$ cat src/rtl/core_mul.sv
// core_mul: iterative shift-add multiplier / multiply-accumulator.
// One multiplier bit is retired per cycle, so an operation is busy for W+1 cycles.
// Signed long operands are reduced to magnitudes up front.
// The product sign is applied in the single FIX cycle, together with the addend.
module core_mul #(
  parameter int W = 32
) (
  input  logic         clk,
  input  logic         rst,
  input  logic [W-1:0] mul_a,
  input  logic [W-1:0] mul_b,
  input  logic [W-1:0] mul_c_hi,
  input  logic [W-1:0] mul_c_lo,
  input  logic         mul_add,
  input  logic         mul_long,
  input  logic         mul_signed,
  input  logic         mul_start,
  output logic         mul_ready,
  output logic [W-1:0] mul_q_hi,
  output logic [W-1:0] mul_q_lo
);

  localparam int CW = $clog2(W);

  typedef enum logic [1:0] {IDLE, MUL, FIX} state_t;

  state_t           state, state_next;
  logic             accept;
  logic [CW-1:0]    cnt;
  logic [W-1:0]     a_mag, b_mag;
  logic [2*W-1:0]   prod, addend;
  logic             neg, long_op;
  logic [2*W-1:0]   signed_prod, result;
  logic             sgn_op;

  // Signed handling applies only to long operations; short results share the low word anyway.
  assign sgn_op = mul_signed & mul_long;

  // State register.
  always_ff @(posedge clk or posedge rst) begin
    if (rst) state <= IDLE;
    else     state <= state_next;
  end

  // Next-state decode; a request is taken only while idle, so starts during busy are dropped.
  always_comb begin
    state_next = state;
    accept     = 1'b0;
    case (state)
      IDLE: if (mul_start) begin
        accept     = 1'b1;
        state_next = MUL;
      end
      MUL:  if (cnt == CW'(W - 1)) state_next = FIX;
      FIX:  state_next = IDLE;
      default: state_next = IDLE;
    endcase
  end

  // Final correction: restore the sign, then add the accumulator.
  always_comb begin
    signed_prod = neg ? (~prod + 1'b1) : prod;
    result      = signed_prod + addend;
  end

  // Datapath: latch operands on accept, shift-add per bit, publish results in FIX.
  always_ff @(posedge clk or posedge rst) begin
    if (rst) begin
      cnt       <= '0;
      a_mag     <= '0;
      b_mag     <= '0;
      prod      <= '0;
      addend    <= '0;
      neg       <= 1'b0;
      long_op   <= 1'b0;
      mul_ready <= 1'b1;
      mul_q_hi  <= '0;
      mul_q_lo  <= '0;
    end else begin
      if (accept) begin
        neg       <= sgn_op & (mul_a[W-1] ^ mul_b[W-1]);
        // The magnitude of the most negative value is 2^(W-1), which still fits unsigned.
        a_mag     <= (sgn_op && mul_a[W-1]) ? (~mul_a + 1'b1) : mul_a;
        b_mag     <= (sgn_op && mul_b[W-1]) ? (~mul_b + 1'b1) : mul_b;
        prod      <= '0;
        cnt       <= '0;
        long_op   <= mul_long;
        mul_ready <= 1'b0;
        if (!mul_add)     addend <= '0;
        else if (mul_long) addend <= {mul_c_hi, mul_c_lo};
        else              addend <= {{W{1'b0}}, mul_c_lo};
      end else if (state == MUL) begin
        if (b_mag[cnt]) prod <= prod + ({{W{1'b0}}, a_mag} << cnt);
        cnt <= cnt + 1'b1;
      end else if (state == FIX) begin
        mul_q_hi  <= long_op ? result[2*W-1:W] : '0;
        mul_q_lo  <= result[W-1:0];
        mul_ready <= 1'b1;
      end
    end
  end

endmodule

$ cat config.mk
export PLATFORM = asap7
export DESIGN_NAME = core_mul
export DESIGN_NICKNAME = d
export VERILOG_FILES = /design/src/rtl/core_mul.sv
export SDC_FILE = /design/constraint.sdc
export NUM_CORES = 1
export LEC_CHECK = 0
export ABC_CLOCK_PERIOD_IN_PS = 1650
export BUFFER_PORTS_ARGS = -buffer_cell BUFx2_ASAP7_75t_R
export CAP_MARGIN = 20
export CELL_PAD_IN_SITES_DETAIL_PLACEMENT = 0
export CELL_PAD_IN_SITES_GLOBAL_PLACEMENT = 2
export CORE_UTILIZATION = 25
export CORNER = WC
export DETAILED_ROUTE_END_ITERATION = 8
export PLACE_DENSITY = 0.68
export SLEW_MARGIN = 20
export SYNTH_ARGS = -nofsm -noshare
export SYNTH_HDL_FRONTEND = slang
export SYNTH_SLANG_ARGS = --single-unit
$ cat constraint.sdc
# times in ps, capacitances in fF
create_clock -name clk -period 1650 [get_ports clk]
set_input_delay 165 -clock clk [delete_from_list [all_inputs] [get_ports clk]]
set_output_delay 165 -clock clk [all_outputs]
set_load 1 [all_outputs]
==> results.txt, run 1 <==
For this run, the total global-route usage over all layers was measured as between 8 and 9%. The most critical setup path has its startpoint at prod[0]$_DFFE_PP0P_. The maximum operating frequency is about 0.90 GHz. The fill cell total of the finished layout came out at 8541. In this run the critical register-to-register path is launched from prod[0]$_DFFE_PP0P_. TritonCTS built the clock tree. The data arrival time at the worst-slack endpoint is 1200 ps. Along the worst path, the maximum fanout reaches 20. The post-CTS resize count came out at 0. The setup fix buffers added after clock tree synthesis came out at 0. The startpoint of the lowest-slack hold path is mul_q_hi[11]$_DFFE_PP0P_. The total of hold buffers inserted after clock tree synthesis is 0. The min-delay analysis places its worst path in the category register to register. By area the synthesized netlist is led by DFFASRHQNx1_ASAP7_75t_R 22%, XNOR2x2_ASAP7_75t_R 7.4%, AO21x1_ASAP7_75t_R 6.8%. The number of clock buffers added by TritonCTS is 21. Measured along the x axis, the die boundary spans approximately 45 µm. The mapped netlist covers about 460 µm². The critical path is of the register to register type. The worst-case reg-to-reg path depth is 15. Using the TritonRoute via totals, the vias-per-cell ratio works out to 8.51.

The post-route fraction of the period consumed by the critical path came out at between 60 and 70%. Clock-pin slew was measured on the worst setup and hold paths at between 20 and 25 ps. In this run the number of H-tree levels came out at 1.

The cell count of the worst hold path came out at 1. The post-synthesis instance total came out at between 3k and 4k. Adding up every negative setup slack in the final design gives 0 ps. The total wirelength of the detailed-routed design is between 10000 and 15000 µm. CTS saw 266 sinks.

For this run, the detailed router's first-pass iteration total came to 4. The vertical die dimension came out at 44.9 µm. The required time of the critical path is between 1500 and 2000 ps. The area fraction of the dominant cell type after synthesis is a little over a fifth. The utilization of the core after routing is about 27%. Compared with the post-synthesis result, the final layout area differs by 7.91%. The shortest clock period the worst path allows after layout is around 1100 ps. The flow ran to the end, and the final reports show no timing, DRC or antenna violations. The placed cell count is ~4.4k.

The final layout contains approximately 4.2k nets. The root buffer selected by CTS is BUFx16f_ASAP7_75t_R. The starting density of the core is about a quarter. The worst setup path is captured at a register.

Synthesis instantiated 42 different standard cells from the library. For this run, the number of Yosys warnings is 1. In the synthesized netlist the dominant register cell turns out to be DFFASRHQNx1_ASAP7_75t_R.

The most common cell in the synthesized netlist is AO21x1_ASAP7_75t_R. The number of buffers on the longest clock path came out at 3. The register bit total from synthesis is about 270.

The non-filler instance count after layout is approximately 4.5k. Buffers placed on the I/O ports in this run total about 200. The number of hold-slack violations in the final timing report is 0. Sequential elements use a little over a fifth of the synthesized area. The async set-or-reset flop fraction in the synthesized netlist came out at 100%.

The worst hold slack after final layout is 83.6 ps. In this run the register-to-register setup slack is about 530 ps. The worst clock skew is between 10 and 15 ps. The latest clock arrival within the worst-skew pair is between 100 and 150 ps. The area enclosed by the die boundary is just over 2000 µm². The final weighted congestion in routability-driven placement is 0.597. The top-level I/O count came out at 199. The count of nets left with antenna violations once routing finished came out at 0. Setup repair after global routing left no endpoint under its margin. Entering global routing, the biggest net connects 82 pins. The number of global-route vias before repair is ~32k. For this run, design rule violations remaining after detail routing come to 0. The share of post-route cells with drive strength above 1 came out at 37.1%. The worst-margin pin slew is 238 ps. The starting DRC count in detailed routing is roughly 940. The remaining global-route overflow is 0. The final-report max-slew violation count came out at 0. The floorplan has 158 rows. By count the netlist is led by 355 x AO21x1_ASAP7_75t_R, 291 x AND3x1_ASAP7_75t_R, 278 x INVx1_ASAP7_75t_R.

The core region is about 1800 µm². The cell accounting for the most synthesized area is DFFASRHQNx1_ASAP7_75t_R. Setup violations remaining at the end of the flow were counted as 0. The reported max-cap violation count came out at 0. The worst pin sits at a relative slew slack of between 20% and 30%. The mean area per synthesized cell is around 0.12 µm².

The half-perimeter wire length after placement came out at about 12000 µm. The wire length of the first global-routing pass came out at 20600 µm. The mean routed wirelength per cell came out at between 3 and 4 µm. The routed layout has ~38k vias. The number of antenna cells inserted came out at 0.

The startpoint type of the worst setup path is a register.
## cell type report
type                    instances  area, µm²  share of cell area (%)
multi-input cells            2979        330                    66.5
flip-flops and latches        266        101                    20.3
repair buffers                244       19.4                    3.91
inverters                     278       12.3                    2.48
tie cells                     266       11.6                    2.35
well taps                     396       11.5                    2.33
clock buffers                  27       9.68                    1.95
clock inverters                 9      0.846                   0.170
## logic make-up (layout without fill, tap and decap cells)
kind of cell               count (synthesis)  in the layout  share of synthesized area (%)
DFF                                      266            266                           21.9
other                                      1            266                        0.00951
and+or+nand+nor                         1405           1405                           28.6
xor gates and xnor gates                 300            300                           10.5
AOI/OAI and AO/OA                       1206           1206                           30.8
buffers and inverters                    508            558                           6.30
adders and majority gates                 68             68                           1.97
## critical path: stages, from the launching register on
cell and delay (ps):
DFFASRHQNx1_ASAP7_75t_R 140, AND5x1_ASAP7_75t_R 143, AND4x1_ASAP7_75t_R 70, BUFx2_ASAP7_75t_R 83, OA221x2_ASAP7_75t_R 63, XNOR2x2_ASAP7_75t_R 66
AND2x2_ASAP7_75t_R 37, AO221x1_ASAP7_75t_R 46, AO21x1_ASAP7_75t_R 47, AO221x1_ASAP7_75t_R 60, AO221x1_ASAP7_75t_R 57, AO221x1_ASAP7_75t_R 62
AO221x1_ASAP7_75t_R 64, AO221x1_ASAP7_75t_R 53, XOR2x2_ASAP7_75t_R 50, AO22x1_ASAP7_75t_R 31
## cell usage in the layout (no fill, tap or decap), types with 111 or more instances in the layout
cell type	synthesis	layout
AND3x1_ASAP7_75t_R	291	291
OA211x2_ASAP7_75t_R	135	135
OAI21x1_ASAP7_75t_R	116	116
AND2x2_ASAP7_75t_R	269	269
XNOR2x2_ASAP7_75t_R	211	211
DFFASRHQNx1_ASAP7_75t_R	266	266
INVx1_ASAP7_75t_R	278	273
NAND2x1_ASAP7_75t_R	236	236
AO21x1_ASAP7_75t_R	355	355
BUFx2_ASAP7_75t_R	229	223
OR3x1_ASAP7_75t_R	159	159
AND4x1_ASAP7_75t_R	111	111
OA21x2_ASAP7_75t_R	231	231
TIEHIx1_ASAP7_75t_R	1	266
OR2x2_ASAP7_75t_R	116	116
## path summary, 6_finish.rpt
check                                                end
worst max-delay path            mul_q_hi[30]$_DFFE_PP0P_
worst min-delay path            mul_q_hi[11]$_DFFE_PP0P_
worst max register to register  mul_q_hi[30]$_DFFE_PP0P_
worst min register to register  mul_q_hi[11]$_DFFE_PP0P_
max in group asynchronous          b_mag[17]$_DFFE_PP0P_
min in group asynchronous        mul_q_lo[1]$_DFFE_PP0P_
## registers in the layout, summed over array words and instances, names as in the netlist
| name | flops |
|---|---|
| b_mag | 32 |
| state | 2 |
| addend | 64 |
| mul_q_lo | 32 |
| neg | 1 |
| prod | 64 |
| cnt | 5 |
| mul_ready | 1 |
| mul_q_hi | 32 |
| a_mag | 32 |
| long_op | 1 |
## metal layers
metal | track usage (%) | routed length, µm | vias up
M5 | 1.05 | 268 | 0
M6 | 0 | 0 | 0
M3 | 15.7 | 6590 | 1842
M7 | 0 | 0 | -
M4 | 1.53 | 1030 | 141
M2 | 22.2 | 6650 | 22100
M1 | - | - | 13900
## metrics by stage
stage	setup WS, ps	cell area [µm²]
finish	535	496
global route	498	496
CTS	532	495
detailed placement	532	485
global placement	536	485
floorplan	602	471
Power of run 1 is left out: the tool's default activity adds up to more than one toggle a clock period on the data nets, which glitch-free logic cannot reach.
==> inputs of run 2 (changes only) <==
--- a/config.mk
+++ b/config.mk
@@ -5,7 +5,7 @@
 export SDC_FILE = /design/constraint.sdc
 export NUM_CORES = 1
 export LEC_CHECK = 0
-export ABC_CLOCK_PERIOD_IN_PS = 1650
+export ABC_CLOCK_PERIOD_IN_PS = 1099
 export BUFFER_PORTS_ARGS = -buffer_cell BUFx2_ASAP7_75t_R
 export CAP_MARGIN = 20
 export CELL_PAD_IN_SITES_DETAIL_PLACEMENT = 0
@@ -13,7 +13,7 @@
 export CORE_UTILIZATION = 25
 export CORNER = WC
 export DETAILED_ROUTE_END_ITERATION = 8
-export PLACE_DENSITY = 0.68
+export PLACE_DENSITY = 0.66
 export SLEW_MARGIN = 20
 export SYNTH_ARGS = -nofsm -noshare
 export SYNTH_HDL_FRONTEND = slang
==> constraint.sdc (replaced) <==
# times in ps, capacitances in fF
create_clock -name clk -period 1099 [get_ports clk]
set_input_delay 109.9 -clock clk [delete_from_list [all_inputs] [get_ports clk]]
set_output_delay 109.9 -clock clk [all_outputs]
set_load 1 [all_outputs]
==> results.txt, run 2 (same netlist as run 1, synthesis figures left out) <==
Result of the run: finished clean (unchanged). The number of vias in the routed layout is 37.8k (was 38.0k). The final non-filler cell area came out at 502 µm² (was 496 µm²). The remaining antenna violation count after routing came out at 0 (unchanged).

The number of global-route vias before repair is 32.3k (was 31.9k). The library cell contributing the largest single delay on the critical path is DFFASRHQNx1_ASAP7_75t_R (was AND5x1_ASAP7_75t_R). The area overhead of the layout relative to synthesis is 9.25% (was 7.91%).

The cell family contributing the most delay on the critical path is compound AO/OA/AOI/OAI gates (unchanged). The placed standard-cell area is 490 µm² (was 485 µm²). The number of clock buffers inserted by TritonCTS came out at 21 (unchanged).

The number of levels in the clock H-tree is 1 (unchanged). The total wirelength of the detailed-routed design came out at 14600 µm (was 14500 µm). The half-perimeter wire length after placement came out at 11900 µm (was 11700 µm). The number of buffers added on ports is 198 (unchanged).

The wire length of the first global-routing pass is 20700 µm (was 20600 µm). The latest clock arrival within the worst-skew pair is 121 ps (was 119 ps). The final setup violation count is 0 (unchanged). The length of the first detailed-routing pass in iterations came out at 5 (was 4).

The required time of the critical path came out at 1177 ps (was 1735 ps). The post-route fraction of the period consumed by the critical path is 91.9% (was 67.6%). The relative slew slack is 29.4% (was 25.6%). The utilization of the core after routing came to 27.5% (was 27.2%).

The number of hold-slack violations in the final timing report came out at 0 (unchanged). Ordered list of cells on the worst path: BUFx2, NOR2x1, BUFx6f, AO22x1, OA33x2, AO221x1, XNOR2x2, AND5x1, AND4x1, AO21x1, OA211x2, AO21x1, XNOR2x2, OR3x1, OAI21x1 (was AND5x1, AND4x1, BUFx2, OA221x2, XNOR2x2, AND2x2, AO221x1, AO21x1, AO221x1, AO221x1, AO221x1, AO221x1, AO221x1, XOR2x2, AO22x1). The vertical die dimension came to 44.9 µm (unchanged). The number of vias per cell is 8.34 (was 8.51). The clock tree from TritonCTS is done (unchanged). The starting DRC count in detailed routing is 910 (was 936). The startpoint type of the worst setup path is a register (unchanged).

The setup fix buffers added after clock tree synthesis was 0 (unchanged). Unrepaired setup endpoints after global routing: false (unchanged). The number of buffer and inverter stages on the critical path is 2 (was 1).

The final-report max-slew violation count is 0 (unchanged). The mean routed wirelength per cell came out at 3.22 µm (was 3.26 µm). The core area came out at 1830 µm² (unchanged). The starting density of the core is 25.2% (unchanged). Largest registers in the final layout: addend: 64 flops, prod: 64 flops (unchanged). The number of buffers on the longest clock path came out at 3 (unchanged).

The maximum number of pins on one net before global-route repair is 71 (was 82). The final net count came out at 4259 (was 4192). The worst-margin pin slew came out at 226 ps (was 238 ps). The post-CTS resize count came out at 0 (unchanged). The clock transition at the register clock pins on the worst setup and hold paths after CTS is 21 ps (about the same). Top library cells by usage in the layout, fill and taps aside: 355 x AO21x1_ASAP7_75t_R, 291 x AND3x1_ASAP7_75t_R, 280 x BUFx2_ASAP7_75t_R (was 355 x AO21x1_ASAP7_75t_R, 291 x AND3x1_ASAP7_75t_R, 273 x INVx1_ASAP7_75t_R).

The top-level I/O count is 199 (unchanged). The count of clock tree sinks came out at 266 (unchanged). The remaining global-route overflow came out at 0 (unchanged). The placed cell count is 4492 (was 4425). The worst clock skew came out at 16.1 ps (was 14.7 ps). The final weighted congestion in routability-driven placement was 0.589 (was 0.597). The stage delay of the slowest cell on the critical path is 102 ps (was 143 ps). The category of the worst setup path capture point is a register (unchanged). The biggest fanout along the worst timing path came out at 19 (was 20).

The final-layout setup total negative slack is 0 ps (unchanged). The maximum operating frequency is 0.990 GHz (was 0.897 GHz). The data arrival time at the worst-slack endpoint is 1088 ps (was 1200 ps). The non-filler instance count after layout came out at 4534 (was 4465).

The floorplan die width came out at 44.9 µm (unchanged). The overall track demand over capacity in global routing came out at 8.30% (was 8.29%). The number of rows in the core area came out at 158 (unchanged). The commonest non-fill, non-tap cell in the layout was AO21x1_ASAP7_75t_R (unchanged).

The share of post-route cells with drive strength above 1 was 38.1% (was 37.1%). The DRC violations left came out at 0 (unchanged). The total of hold buffers inserted after clock tree synthesis was 0 (unchanged). The type of the worst setup path was register to register (unchanged). The reported max-cap violation count came to 0 (unchanged). The area enclosed by the die boundary came to 2010 µm² (unchanged). The root buffer selected by CTS is BUFx16f_ASAP7_75t_R (unchanged).

The shortest clock period the worst path allows after layout is 1010 ps (was 1115 ps). The type of the worst min-delay path is input pin to asynchronous set/reset pin (was register to register). The number of antenna cells inserted came to 0 (unchanged).
==> run 2: path summary, 6_finish.rpt <==
kind                                          start                       end  slack (ps)  cells past startpoint
setup / recovery                 cnt[0]$_DFFE_PP0P_      prod[55]$_DFFE_PP0P_          89                     15
hold / removal                                  rst   mul_q_lo[5]$_DFFE_PP0P_          18                      2
setup reg to reg                 cnt[0]$_DFFE_PP0P_      prod[55]$_DFFE_PP0P_          89                     15
hold reg to reg            mul_q_hi[11]$_DFFE_PP0P_  mul_q_hi[11]$_DFFE_PP0P_          83                      1
max in group asynchronous                       rst     mul_ready$_DFFE_PP1P_         862                      3
min in group clk                          mul_b[30]     b_mag[30]$_DFFE_PP0P_          32                      3
==> run 2: area by class of cell <==
| type | instances | area [µm²] |
|---|---|---|
| clock buffer | 24 | 9.26 |
| clock inverter | 14 | 2.17 |
| fill | 8614 | 1320 |
| inverter | 278 | 12.3 |
| multi-input combinational | 2979 | 330 |
| sequential | 266 | 101 |
| tap | 396 | 11.5 |
| tie | 266 | 11.6 |
| timing repair buffer | 311 | 24.6 |
==> run 2: per-layer routing <==
| metal | wire length, µm | vias to the layer above | GRT usage, % |
|---|---|---|---|
| M1 | - | 14000 | - |
| M7 | 0 | - | 0 |
| M4 | 1110 | 146 | 1.90 |
| M2 | 6680 | 21800 | 22.1 |
| M3 | 6540 | 1780 | 15.5 |
| M6 | 0 | 0 | 0 |
| M5 | 262 | 0 | 1.03 |
==> run 2: per-stage QoR <==
step	setup WS (ps)	hold WS [ps]
2_1_floorplan	106	79.1
3_3_place_gp	56.8	83.2
3_5_place_dp	56.5	84.0
4_1_cts	89.7	6.11
5_1_grt	57.9	10.5
6_report	88.6	17.7
Power of run 2 is left out for the same reason.
==> inputs of run 3 (changes only) <==
--- a/config.mk
+++ b/config.mk
@@ -10,10 +10,10 @@
 export CAP_MARGIN = 20
 export CELL_PAD_IN_SITES_DETAIL_PLACEMENT = 0
 export CELL_PAD_IN_SITES_GLOBAL_PLACEMENT = 2
-export CORE_UTILIZATION = 25
+export CORE_UTILIZATION = 30
 export CORNER = WC
 export DETAILED_ROUTE_END_ITERATION = 8
-export PLACE_DENSITY = 0.66
+export PLACE_DENSITY = 0.74
 export SLEW_MARGIN = 20
 export SYNTH_ARGS = -nofsm -noshare
 export SYNTH_HDL_FRONTEND = slang
==> results.txt, run 3 (same netlist as run 1, synthesis figures left out) <==
The register area came out at 101 µm² (unchanged). The library cell contributing the largest single delay on the critical path is BUFx2_ASAP7_75t_R (was DFFASRHQNx1_ASAP7_75t_R). The fill cell total of the finished layout was 7548 (was 8614). The data arrival time at the worst-slack endpoint is 1134 ps (was 1088 ps). The required time of the critical path came to 1199 ps (was 1177 ps). The vertical die dimension is 41.1 µm (was 44.9 µm). The startpoint type of the worst setup path is a register (unchanged).

Ordered list of cells on the worst path: BUFx2, NAND2x1, OA211x2, AO222x2, AO32x1, OR4x1, OA211x2, OA22x2, AO21x1, OR3x1, OA211x2, AO21x1, XNOR2x2, OR3x1, OAI21x1 (was BUFx2, NOR2x1, BUFx6f, AO22x1, OA33x2, AO221x1, XNOR2x2, AND5x1, AND4x1, AO21x1, OA211x2, AO21x1, XNOR2x2, OR3x1, OAI21x1). The number of global-route vias before repair is 32.0k (was 32.3k). The starting density of the core was 30.2% (was 25.2%). The number of clock buffers inserted by TritonCTS came out at 20 (was 21).

The total wirelength of the detailed-routed design was 13900 µm (was 14600 µm). The overall track demand over capacity in global routing is 9.36% (was 8.30%). The commonest non-fill, non-tap cell in the layout is AO21x1_ASAP7_75t_R (unchanged). Result of the run: finished clean (unchanged).

The number of vias in the routed layout came out at 37.9k (was 37.8k). The starting DRC count in detailed routing came out at 892 (was 910). The category of the worst setup path capture point is a register (unchanged). The reg2reg setup slack is 66 ps (was 89 ps). The remaining global-route overflow is 0 (unchanged). The worst clock skew came out at 15.7 ps (was 16.1 ps). The final-report max-slew violation count came to 0 (unchanged). The wire length of the first global-routing pass came out at 19900 µm (was 20700 µm). The DRC violations left is 0 (unchanged). The relative slew slack came out at 23.7% (was 29.4%).

The type of the worst setup path is register to register (unchanged). The top-level I/O count came out at 199 (unchanged). The area overhead of the layout relative to synthesis is 7.95% (was 9.25%). The number of levels in the clock H-tree is 1 (unchanged). The core area came out at 1520 µm² (was 1830 µm²). The type of the worst min-delay path was input pin to register (was input pin to asynchronous set/reset pin). Largest registers in the final layout: addend: 64 flops, prod: 64 flops (unchanged).

The maximum number of pins on one net before global-route repair is 72 (was 71). The number of buffers on the longest clock path came to 3 (unchanged). The final-layout setup total negative slack came to 0 ps (unchanged).

The start of the worst register-to-register path is cnt[0]$_DFFE_PP0P_ (unchanged). The worst-margin pin slew is 244 ps (was 226 ps). The number of buffers added on ports came out at 198 (unchanged). The number of vias per cell came out at 8.46 (was 8.34). The final setup violation count is 0 (unchanged). The share of post-route cells with drive strength above 1 is 37.9% (was 38.1%). The floorplan die width is 41.1 µm (was 44.9 µm). The clock transition at the register clock pins on the worst setup and hold paths after CTS is 22 ps (was 21 ps). The post-route fraction of the period consumed by the critical path is 94.0% (was 91.9%). The clock tree from TritonCTS is done (unchanged). Counting stages on the worst path, the most repeated cell is OA211x2_ASAP7_75t_R. Unrepaired setup endpoints after global routing: false (unchanged). In this run the most critical hold path is launched from mul_b[0]. The final net count is 4245 (was 4259). The number of antenna cells inserted came to 0 (unchanged).

The shortest clock period the worst path allows after layout came out at 1033 ps (was 1010 ps). The reported max-cap violation count is 0 (unchanged). The post-CTS resize count is 0 (unchanged). The total area of multi-input combinational cells was 330 µm² (unchanged). The number of hold-slack violations in the final timing report is 0 (unchanged). The stage delay of the slowest cell on the critical path is 126 ps (was 102 ps). The half-perimeter wire length after placement came out at 11200 µm (was 11900 µm).

The root buffer selected by CTS is BUFx8_ASAP7_75t_R (was BUFx16f_ASAP7_75t_R). The count of clock tree sinks came to 266 (unchanged). The number of rows in the core area came out at 144 (was 158).

The length of the first detailed-routing pass in iterations came out at 5 (unchanged). The remaining antenna violation count after routing came out at 0 (unchanged). The maximum operating frequency is 0.968 GHz (was 0.990 GHz). The mean routed wirelength per cell is 3.09 µm (was 3.22 µm). The endpoint of the worst register-to-register path is prod[55]$_DFFE_PP0P_ (unchanged). The biggest fanout along the worst timing path came out at 33 (was 19). The final weighted congestion in routability-driven placement was 0.616 (was 0.589). The endpoint of the worst setup timing path is prod[55]$_DFFE_PP0P_ (unchanged). The worst-case reg-to-reg path depth was 15 (unchanged).

The latest clock arrival within the worst-skew pair came out at 141 ps (was 121 ps). Top library cells by usage in the layout, fill and taps aside: 355 x AO21x1_ASAP7_75t_R, 291 x AND3x1_ASAP7_75t_R, 274 x BUFx2_ASAP7_75t_R (was 355 x AO21x1_ASAP7_75t_R, 291 x AND3x1_ASAP7_75t_R, 280 x BUFx2_ASAP7_75t_R). The source of the critical timing path is cnt[0]$_DFFE_PP0P_ (unchanged). The area enclosed by the die boundary came out at 1690 µm² (was 2010 µm²).
==> run 3: changes by cell type in the layout (fill, tap and decap cells not counted), sizes merged <==
cell and delta:
INV -1, BUF -13, CKINVDC -1
==> run 3: worst max-delay path: cells and delay by family (launching register included) <==
family / cells / cell delay, ps
xor+xnor: 1 / 43
buf+inv: 1 / 126
compound gates: 9 / 495
flops: 1 / 115
simple gates: 4 / 192
==> run 3: what timing repair did <==
| action | 4_1_cts | 5_1_grt |
|---|---|---|
| hold buffers | 4 | 1 |
| setup endpoints to repair | 0 | 0 |
| endpoints found under the hold margin | 4 | 2 |
| setup buffers | 0 | 0 |
==> run 3: worst min path at each step <==
| stage | endpoint | slack (ps) | depth (start not counted) |
|---|---|---|---|
| 2_1_floorplan | mul_q_hi[11]$_DFFE_PP0P_ | 79 | 1 |
| 3_3_place_gp | mul_q_hi[11]$_DFFE_PP0P_ | 83 | 1 |
| 3_5_place_dp | mul_q_hi[11]$_DFFE_PP0P_ | 84 | 1 |
| 4_1_cts | addend[1]$_DFFE_PP0P_ | 1 | 2 |
| 5_1_grt | addend[59]$_DFFE_PP0P_ | 4 | 3 |
| 6_report | b_mag[0]$_DFFE_PP0P_ | 16 | 2 |
==> run 3: per-stage QoR <==
| step | instance area [µm²] | utilization (%) | hold WS [ps] | instances | worst slack, ps |
|---|---|---|---|---|---|
| floorplan | 471 | - | 79.1 | 4019 | 106 |
| global placement | 487 | 32.1 | 82.7 | 4441 | 62.4 |
| detailed placement | 487 | 32.1 | 83.5 | 4441 | 59.8 |
| CTS | 496 | 32.6 | 1.48 | 4481 | 72.8 |
| global route | 496 | 32.6 | 4.15 | 4484 | 47.4 |
| finish | 496 | 32.6 | 15.7 | 4484 | 65.8 |
==> run 3: routing by layer <==
metal  wire, µm  global-route usage [%]  up-vias
M3         6330                    17.9     2014
M5          324                    1.40        2
M1            -                       -    14000
M6            2                       0        0
M2         6200                    24.7    21700
M7            0                       0        -
M4          992                    1.49      199
==> run 3: final cells by class <==
cell class | count | share of cell area (%)
clock buffers | 24 | 1.31
clock inverters | 12 | 0.338
inverters | 278 | 2.48
multi-input cells | 2979 | 66.5
flip-flops and latches | 266 | 20.3
well taps | 361 | 2.12
tie cells | 266 | 2.34
repair buffers | 298 | 4.62
Power of run 3 is left out for the same reason.
